==> config.mk <==
export PLATFORM = ihp-sg13g2
export DESIGN_NAME = uart_alu_interface
export DESIGN_NICKNAME = d
export VERILOG_FILES = /design/src/rtl/alu_pkg.sv /design/src/rtl/frame_timeout_counter.sv /design/src/rtl/uart_alu_interface.sv
export SDC_FILE = /design/constraint.sdc
export NUM_CORES = 1
export LEC_CHECK = 0
export BUFFER_PORTS_ARGS = -buffer_cell sg13g2_buf_2
export CORE_UTILIZATION = 55
export DETAILED_ROUTE_END_ITERATION = 16
export HOLD_SLACK_MARGIN = 0.05
export PLACE_DENSITY = 0.81
export SLEW_MARGIN = 20
export SYNTH_ARGS = -nofsm -noshare
export SYNTH_HDL_FRONTEND = slang
export SYNTH_SLANG_ARGS = --single-unit
export TNS_END_PERCENT = 30
==> constraint.sdc <==
create_clock -name i_clk -period 1.56 [get_ports i_clk]
set_input_delay 0.312 -clock i_clk [delete_from_list [all_inputs] [get_ports i_clk]]
set_output_delay 0.312 -clock i_clk [all_outputs]
set_load 0.1 [all_outputs]
==> src/rtl/alu_pkg.sv <==
// Shared definitions for the UART/ALU frame path: opcodes, sequencer states
// and the opcode acceptance check.
package alu_pkg;

    localparam logic [5:0] OP_ADD = 6'b100000;
    localparam logic [5:0] OP_SUB = 6'b100010;
    localparam logic [5:0] OP_AND = 6'b100100;
    localparam logic [5:0] OP_OR  = 6'b100101;
    localparam logic [5:0] OP_XOR = 6'b100110;
    localparam logic [5:0] OP_NOR = 6'b100111;
    localparam logic [5:0] OP_SRA = 6'b000011;
    localparam logic [5:0] OP_SRL = 6'b000010;

    typedef enum logic [2:0] {
        WAIT_A,
        WAIT_B,
        WAIT_OP,
        EXEC,
        SEND,
        WAIT_TX
    } state_t;

    // The two spare bits of the opcode byte must be zero.
    function automatic logic op_is_valid(input logic [7:0] op_byte);
        if (op_byte[7:6] != 2'b00) begin
            return 1'b0;
        end
        case (op_byte[5:0])
            OP_ADD, OP_SUB, OP_AND, OP_OR,
            OP_XOR, OP_NOR, OP_SRA, OP_SRL: return 1'b1;
            default:                        return 1'b0;
        endcase
    endfunction

endpackage

==> src/rtl/frame_timeout_counter.sv <==
// Counts idle cycles inside a partially received frame and flags expiry
// once TIMEOUT_CYCLES idle cycles have elapsed (0 disables the check).
module frame_timeout_counter #(
    parameter int TIMEOUT_CYCLES = 1000000
) (
    input  logic i_clk,
    input  logic i_rst_n,
    input  logic i_clear,
    input  logic i_enable,
    output logic o_expired
);

    localparam int CNT_W = (TIMEOUT_CYCLES > 0) ? $clog2(TIMEOUT_CYCLES + 1) : 1;
    localparam logic [CNT_W-1:0] LIMIT = CNT_W'(TIMEOUT_CYCLES);

    logic [CNT_W-1:0] count;

    // Saturates at LIMIT so a stalled enable can never wrap back to zero.
    always_ff @(posedge i_clk) begin
        if (!i_rst_n || i_clear) begin
            count <= '0;
        end else if (i_enable && (count != LIMIT)) begin
            count <= count + CNT_W'(1);
        end
    end

    assign o_expired = (TIMEOUT_CYCLES != 0) && i_enable && (count == LIMIT);

endmodule

==> src/rtl/uart_alu_interface.sv <==
// Frame sequencer: collects A, B and opcode bytes from the UART, drives the
// ALU, and returns the result to the UART transmitter.
module uart_alu_interface
    import alu_pkg::*;
#(
    parameter int NB_DATA        = 8,
    parameter int NB_OP          = 6,
    parameter int TIMEOUT_CYCLES = 1000000
) (
    input  logic               i_clk,
    input  logic               i_rst_n,
    input  logic [NB_DATA-1:0] i_rx_data,
    input  logic               i_rx_done,
    output logic [NB_DATA-1:0] o_alu_a,
    output logic [NB_DATA-1:0] o_alu_b,
    output logic [NB_OP-1:0]   o_alu_op,
    input  logic [NB_DATA-1:0] i_alu_res,
    output logic [NB_DATA-1:0] o_tx_data,
    output logic               o_tx_start,
    input  logic               i_tx_done,
    output logic               o_op_err,
    output logic               o_rx_drop,
    output logic               o_timeout
);

    state_t state;
    logic   in_frame;
    logic   expired;

    assign in_frame = (state == WAIT_B) || (state == WAIT_OP);

    frame_timeout_counter #(
        .TIMEOUT_CYCLES(TIMEOUT_CYCLES)
    ) u_timeout (
        .i_clk    (i_clk),
        .i_rst_n  (i_rst_n),
        .i_clear  (!in_frame || i_rx_done),
        .i_enable (in_frame),
        .o_expired(expired)
    );

    always_ff @(posedge i_clk) begin
        if (!i_rst_n) begin
            state      <= WAIT_A;
            o_alu_a    <= '0;
            o_alu_b    <= '0;
            o_alu_op   <= '0;
            o_tx_data  <= '0;
            o_tx_start <= 1'b0;
            o_op_err   <= 1'b0;
            o_rx_drop  <= 1'b0;
            o_timeout  <= 1'b0;
        end else begin
            o_tx_start <= 1'b0;
            o_op_err   <= 1'b0;
            o_rx_drop  <= 1'b0;
            o_timeout  <= 1'b0;
            case (state)
                WAIT_A: begin
                    if (i_rx_done) begin
                        o_alu_a <= i_rx_data;
                        state   <= WAIT_B;
                    end
                end
                WAIT_B: begin
                    if (i_rx_done) begin
                        o_alu_b <= i_rx_data;
                        state   <= WAIT_OP;
                    end else if (expired) begin
                        o_timeout <= 1'b1;
                        state     <= WAIT_A;
                    end
                end
                WAIT_OP: begin
                    if (i_rx_done) begin
                        if (op_is_valid(i_rx_data[7:0])) begin
                            o_alu_op <= i_rx_data[NB_OP-1:0];
                            state    <= EXEC;
                        end else begin
                            o_op_err <= 1'b1;
                            state    <= WAIT_A;
                        end
                    end else if (expired) begin
                        o_timeout <= 1'b1;
                        state     <= WAIT_A;
                    end
                end
                // The ALU has had this whole cycle to settle on the new opcode.
                EXEC: begin
                    o_tx_data  <= i_alu_res;
                    o_tx_start <= 1'b1;
                    o_rx_drop  <= i_rx_done;
                    state      <= SEND;
                end
                SEND: begin
                    o_rx_drop <= i_rx_done;
                    state     <= WAIT_TX;
                end
                // A coincident byte is dropped but does not block the tx handshake.
                WAIT_TX: begin
                    o_rx_drop <= i_rx_done;
                    if (i_tx_done) begin
                        state <= WAIT_A;
                    end
                end
                default: state <= WAIT_A;
            endcase
        end
    end

endmodule

==> results of run 1 <==
-- metrics by stage --
| step | total power (µW) | setup WS, ns | cell area [µm²] | instances |
|---|---|---|---|---|
| 2_1_floorplan | 2210 | 0.472 | 5310 | 335 |
| 3_3_place_gp | 2280 | 0.279 | 5840 | 396 |
| 3_5_place_dp | 2280 | 0.233 | 5840 | 396 |
| 4_1_cts | 3490 | 0.228 | 6270 | 420 |
| 5_1_grt | 3590 | 0.147 | 6270 | 420 |
| 6_report | 3480 | 0.216 | 6270 | 420 |
-- power by group through the flow --
| stage | Combinational, µW | Clock, µW | Sequential, µW |
|---|---|---|---|
| after floorplan | 83.4 | 0 | 2130 |
| after global placement | 231 | 0 | 2050 |
| after CTS | 237 | 1230 | 2030 |
| final | 239 | 1210 | 2030 |
| after detailed placement | 234 | 0 | 2050 |
| after global routing | 258 | 1300 | 2030 |
-- path summary, 6_finish.rpt --
path | start | end | cells after the start
min reg2reg | o_alu_op[4] | o_alu_op[4] | 1
max | state[0] | u_timeout.count[10] | 7
max reg2reg | state[0] | u_timeout.count[10] | 7
min | i_alu_res[5] | o_tx_data[5] | 3
-- cells in the mapped netlist, drive strengths merged --
cell	count	area (µm²)
a21oi	27	245
o21ai	3	27.2
a221oi	1	14.5
dfrbpq	57	2790
nor4	11	152
and4	1	14.5
buf	15	120
mux2	4	72.6
and3	5	63.5
nor2b	5	45.4
nor3	8	72.6
nand3	31	281
nand2	33	240
xor2	1	14.5
inv	10	54.4
nand4	4	43.5
and2	6	54.4
nand2b	3	27.2
tiehi	1	7.26
xnor2	19	276
nand3b	4	50.8
nor2	27	196
a21o	1	12.7
or4	2	29.0
-- state kept, by name (all words and copies together) (netlist names), 3 cells and up --
register and flops:
o_alu_b 8, o_tx_data 8, o_alu_a 8, o_alu_op 6, state 3, u_timeout.count 20
-- routing by layer --
layer	share of wire (%)	routed length, µm	global-route usage (%)	vias up
Metal4	2.0	179	0.143	0
Metal2	55	4960	20.0	1010
Metal1	-	-	-	1218
Metal3	43	3820	12.1	35
Metal5	0	0	0	-
-- critical path, cell delays in order (launching register included) --
cell             delay (ns)
sg13g2_dfrbpq_1        0.25
sg13g2_xnor2_1         0.16
sg13g2_or4_1           0.22
sg13g2_buf_1           0.16
sg13g2_buf_1           0.15
sg13g2_nor3_1          0.14
sg13g2_xnor2_1         0.12
sg13g2_nor2_1          0.04
-- area by class of cell --
| cell class | instances | area share [%] |
|---|---|---|
| clock buffer | 17 | 6.25 |
| clock inverter | 7 | 0.608 |
| inverter | 10 | 0.868 |
| multi-input combinational | 196 | 30.8 |
| sequential | 57 | 44.5 |
| tie | 57 | 6.60 |
| timing repair buffer | 76 | 10.3 |
-- logic make-up after synthesis --
family	count (synthesis)	share of synthesized area, %
AND/OR/NAND/NOR	140	25.9
flip-flops	57	56.9
AO/OA/AOI/OAI	32	6.10
buffers and inverters	25	3.55
XOR/XNOR	20	5.92
multiplexers	4	1.48
other	1	0.148
==> out/summary.md, run 1 <==
The number of post-CTS setup repair buffers was 0; the die boundary height was 129 µm. The tools report the multi-input gate area in the final layout as 1930 µm². The upper clock frequency limit was 744 MHz. Setup repair after global routing left no endpoint under its margin. In this run the power spent charging and discharging nets is 621 µW. For the global-route congestion overflow total, the log shows 0. Measured against its own limit, the worst slew margin works out to 87.5%.

The first global-routing pass estimated 14.2 mm of wire. Clock tree synthesis found a total of 57 sinks. The worst setup path is of the register to register kind. The clock tree buffer depth is 2, and the slew at the pin closest to its max-slew limit is 0.314 ns. Detailed placement finished with a half-perimeter wire length of 6.78 mm. After detailed routing, the number of remaining DRC violations is 0. Site row count: 24. The tools report the final hold violation count as 0. The top cell types in the final layout, fill and taps aside, are 57 x sg13g2_dfrbpq_1, 57 x sg13g2_tiehi, 53 x sg13g2_buf_2, 33 x sg13g2_nand2_1, 31 x sg13g2_nand3_1. Setup total negative slack on the finished layout was measured at 0 ns. The smallest clock period supported by the final layout is computed as 1.34 ns. Summed over all cells, the static leakage comes to 0.173 µW. The worst setup slack for register-to-register paths is 0.22 ns. The path type of the worst min-delay path is primary input to register.

Input and output buffers added on the ports amount to 53. Using the TritonRoute via totals, the vias-per-cell ratio works out to 5.39. For the fraction of the yosys area taken by sequential cells, the log shows 56.9%. For the total wire length, the log shows 8.96 mm.

The core outline area is 8530 µm², and the worst path required time is 1.77 ns. The area overhead of the layout relative to synthesis was 27.8%. The number of distinct library cells after synthesis was 27; the starting density of the core was 57.5%.

For the max-fanout violation count, the log shows 1. The run gives 0 as the number of maximum-capacitance constraint violations. Averaged over all synthesized cells, the footprint is 17.6 µm².

The clock reaches the later pin of the worst-skew pair after 0.33 ns. The share of the core filled with cells in the final layout was 73.5%. Data on the critical path arrives at its endpoint at 1.56 ns.

Of the total power, combinational logic draws 6.9%. The checks that failed: fanout limit. 54 I/O pins were placed. The number of global-route vias before repair is 2355.

Cells with a size suffix above 1 make up 17.4% of the layout. The internal portion of the total power is 2860 µW. The post-synthesis register bit count is 57. The total power divided by cell area is 555 nW/µm². The number of slew-limit violations in the final report was 0. Clock-pin slew was measured on the worst setup and hold paths at 0.03 ns. The worst setup path is captured at a register. The floorplan step defined a die boundary enclosing 16800 µm².

At the end of routability-driven placement, the weighted congestion stood at 0.493. The number of gates resized after CTS was 0. The flow inserted 0 tap cells.

For the part of the power in the clock network, the log shows 34.8%. After the last flow step, the layout net total stands at 435. For the peak supply drop, the log shows 3210 µV. Of the available clock period, the critical path in the final layout requires 86.1%. The cell chosen for the clock root was sg13g2_buf_4. The run finished, with violations left. Synthesized instance count: 279. The largest fanout on the critical path came out at 8. STA classifies the critical path startpoint as a register. Hold repair after CTS inserted 0 buffers.

Net switching is 17.8% of the power. For this block, the via count after detailed routing is 2263. Number of failing setup endpoints in the final timing report: 0.

Number of nets with antenna violations after routing: 0. The tools report the total of warnings raised by yosys as 1. In this run, CTS created clock tree buffers numbering 17.

Global routing used 7.83% of the available tracks. Registers take 2790 µm². The cell area after synthesis is 4910 µm², and the pin count of the biggest net entering global routing is 17. On the final layout, the worst clock skew is 0.00385 ns.

The filler cell count in the final layout was 393. In this run the number of H-tree levels came out at 4. The chip width was 129 µm; the mean routed wirelength per cell was 21.3 µm. The violation count after the first detailed-route iteration was 138. The number of antenna violations at the first check in global routing came out at 0.

TritonCTS built the clock tree. Registers are responsible for 58.3% of the overall power. The first detailed-routing pass ran for 4 iterations. The worst hold-check slack is 0.158 ns, and the antenna cell count is 0.
(Power assumes the default switching activity.)
==> run 2, diff against run 1 <==
--- a/config.mk
+++ b/config.mk
@@ -5,13 +5,16 @@
 export SDC_FILE = /design/constraint.sdc
 export NUM_CORES = 1
 export LEC_CHECK = 0
+export ABC_AREA = 1
 export BUFFER_PORTS_ARGS = -buffer_cell sg13g2_buf_2
-export CORE_UTILIZATION = 55
+export CELL_PAD_IN_SITES_DETAIL_PLACEMENT = 2
+export CELL_PAD_IN_SITES_GLOBAL_PLACEMENT = 2
+export CORE_UTILIZATION = 36
 export DETAILED_ROUTE_END_ITERATION = 16
 export HOLD_SLACK_MARGIN = 0.05
-export PLACE_DENSITY = 0.81
+export PLACE_DENSITY_LB_ADDON = 0.1
 export SLEW_MARGIN = 20
 export SYNTH_ARGS = -nofsm -noshare
 export SYNTH_HDL_FRONTEND = slang
 export SYNTH_SLANG_ARGS = --single-unit
-export TNS_END_PERCENT = 30
+export TNS_END_PERCENT = 1
==> run 2 against run 1 <==
Net effect: the run still ends with fanout limit unresolved; final cell count increased by 8.6%; maximum frequency fell by 6.5%; die area grew 39%; largest cell class unchanged; largest power group unchanged.
==> out/summary.md, run 2 <==
The number of port buffers works out to 53. Yosys instantiated no cell more often than sg13g2_dfrbpq_1. Entering global routing, the biggest net connects 17 pins. In this run the static leakage power is 0.450 µW. Most flop-heavy register: u_timeout.count. The main flop type after synthesis is sg13g2_dfrbpq_1.

From bottom edge to top edge, the die measures 152 µm. In this run the horizontal extent of the chip is 152 µm. IR analysis of the VDD net gives a maximum drop of 8790 µV. No sink is reached through more buffers than the 2 on the longest clock path. The mean routed wirelength per cell was 22.0 µm.

For the total wire length, the log shows 10.0 mm. The run gives 66 as the violation count after the first detailed-route iteration. At the pin with the least slew margin, the transition time is 0.402 ns. For the share of the core filled with cells in the final layout, the log shows 47.9%. Synthesized area per cell: 15.8 µm². Power spread over the standard cell area amounts to 576 nW/µm². Global routing used 6.30% of the available tracks.

The worst setup path is captured at a register. After legalization and detailed placement, the total HPWL measured 7.90 mm. The final reports fail on fanout limit. sg13g2_dfrbpq_1 takes more of the synthesized area than any other cell. In this run the worst path has a maximum fanout of 4. During I/O placement, the number of pins put on the boundary was 54. The flow ran to the end, but the final reports show violations. In the post-synthesis netlist, the biggest area contributors are sg13g2_dfrbpq_1 56%, sg13g2_a21oi_1 7.3%, sg13g2_o21ai_1 6.0%.

For the finished layout, the period the worst path requires is 1.44 ns. The cell area after synthesis was 4960 µm²; the number of flip-flops in the largest register was 20. The logs give 0 for the number of slew-limit violations in the final report and 56.3% for the sequential cell fraction of total power. Path type of the worst min-delay path: primary input to register.

The logs give 756 µW for the switching power and 37 µm for the length of routed Metal4 wiring. Combinational cells account for 10.3% of the total power. The clock net in this run drives a total of 57 sinks. The via count of the routed design is 2341, and the wire length of the first global-routing pass is 16.7 mm. After global routing the overflow that remains totals 0. Dividing the final minimum period by the clock period gives 92.1%. The library cells used most frequently in the layout, excluding fill and tap cells, are 57 x sg13g2_inv_1, 57 x sg13g2_buf_2, 57 x sg13g2_tiehi, 56 x sg13g2_dfrbpq_1, 40 x sg13g2_a21oi_1. In the synthesized netlist, the cells that appear most often are 57 x sg13g2_dfrbpq_1, 51 x sg13g2_inv_1, 40 x sg13g2_a21oi_1, 33 x sg13g2_o21ai_1, 30 x sg13g2_nand2_1. Hold repair after CTS inserted 0 buffers. Relative to the synthesized area, the layout overhead comes to 28.3%. Data on the critical path is required at its endpoint by 1.77 ns.

The run gives 1 as the total of warnings raised by yosys. The core outline area is 13300 µm². STA classifies the critical path startpoint as a register. The wire length on Metal3 came out at 4.20 mm.

The first detailed-routing pass ran for 4 iterations. TritonCTS built the clock tree. The worst-case setup margin in the final layout came out at 0.123 ns. Routability-driven placement finished with a final weighted congestion of 0.505.

After clock tree synthesis, the clock-pin slew on the worst setup and hold paths is 0.03 ns. Counting flops and latches in the post-synthesis netlist gives 57. The design internal power is 2910 µW.

The net switching share of the total power is 20.6%, and the post-detailed-route DRC marker count is 0. For the number of nets with antenna violations after routing, the log shows 0. The deepest level of the CTS H-tree was 4; the number of maximum-capacitance constraint violations was 0.

The run gives 1 as the max-fanout violation count. In the final layout, the share of cells above drive strength 1 is 22.1%. The site row count is 30, and the starting density of the core is 37.4%. Number of antenna violations at the first check in global routing: 0. Proportion of netlist area held by the largest area contributor: 56.3%. Synthesis handed over a netlist of 314 instances. The clock arrives with 0.00709 ns of skew. The layout net count came out at 471. Setup repair after global routing could not meet its margin everywhere.

The tools report the data arrival time at the worst-slack endpoint as 1.64 ns. The logs give 0 for the number of well taps and 84.0% for the worst slew margin relative to its limit. The detailed-route vias per instance was 5.13; the insertion delay of the later-clocked pin in the worst-skew pair was 0.33 ns. The minimum setup slack after placement came out at 0.0261 ns.

Sequential elements use 56.3% of the synthesized area. The upper clock frequency limit was 696 MHz; the number of distinct library cells after synthesis was 27. The critical path in this run is classified as register to register. The final setup TNS came out at 0 ns.

The number of global-route vias before repair came out at 2679. The filler cell count in the final layout was 879; the CTS buffer count was 17. The tree is rooted in a sg13g2_buf_4.

The final hold violation count was 0; the number of failing setup endpoints in the final timing report was 0. The Metal2 wire length was 5.77 mm; the part of the power in the clock network was 33.4%. The antenna cell count came out at 0. The die outline area is 23200 µm².
==> run 2: worst paths after layout <==
kind	startpoint	to	slack, ns	depth (start not counted)
worst max-delay path	u_timeout.count[4]	u_timeout.count[19]	0.12	11
worst min-delay path	i_alu_res[1]	o_tx_data[1]	0.15	3
worst max register to register	u_timeout.count[4]	u_timeout.count[19]	0.12	11
worst min register to register	o_alu_a[7]	o_alu_a[7]	0.29	2
==> run 2: power by group through the flow <==
stage / logic (µW) / registers [µW] / clock network (µW)
6_report: 378 / 2060 / 1230
5_1_grt: 411 / 2070 / 1330
4_1_cts: 377 / 2060 / 1260
3_5_place_dp: 376 / 2080 / 0
3_3_place_gp: 371 / 2080 / 0
2_1_floorplan: 121 / 2240 / 0
==> run 2: through the flow <==
stage	hold slack, ns	cells	total power [µW]	instance area, µm²
after detailed placement	0.280	431	2460	5890
after global placement	0.275	431	2450	5890
final	0.147	456	3670	6360
after global routing	0.125	456	3810	6360
after CTS	0.134	455	3700	6320
after floorplan	0.272	370	2360	5370
==> run 2: worst max-delay path: stages (launching register included) <==
cell,delay (ns)
sg13g2_dfrbpq_1,0.23
sg13g2_nand2_2,0.06
sg13g2_nor2_1,0.09
sg13g2_nand3_1,0.12
sg13g2_nor3_2,0.12
sg13g2_nand4_1,0.12
sg13g2_buf_2,0.12
sg13g2_nor3_2,0.16
sg13g2_nand3_1,0.11
sg13g2_nand2_1,0.07
sg13g2_nand2_2,0.06
sg13g2_a21oi_2,0.06
==> run 2: layout make-up <==
cell class,instances,area (µm²),share of cell area (%)
flip-flops and latches,57,2790,43.9
multi-input cells,192,1790,28.1
repair buffers,73,648,10.2
tie cells,57,414,6.50
clock buffers,17,392,6.16
inverters,53,294,4.62
clock inverters,7,38.1,0.599
==> run 2: cells by family after synthesis <==
group / count (synthesis) / synth area share, %
simple gates: 111 / 19.8
compound gates: 76 / 14.2
buf+inv: 64 / 8.12
flops: 57 / 56.3
xor+xnor: 5 / 1.46
other cells: 1 / 0.146
==> run 2: routing by layer <==
| metal | share of wire, % | GRT usage, % | vias to the layer above |
|---|---|---|---|
| Metal4 | 0.37 | 0 | 0 |
| Metal3 | 42 | 9.63 | 6 |
| Metal5 | 0 | 0 | - |
| Metal1 | - | - | 1298 |
| Metal2 | 58 | 16.4 | 1037 |
==> run 2: timing repair <==
action | CTS | global route
setup endpoints to repair | 0 | 31
resized for setup | 0 | 11
setup buffers | 0 | 1
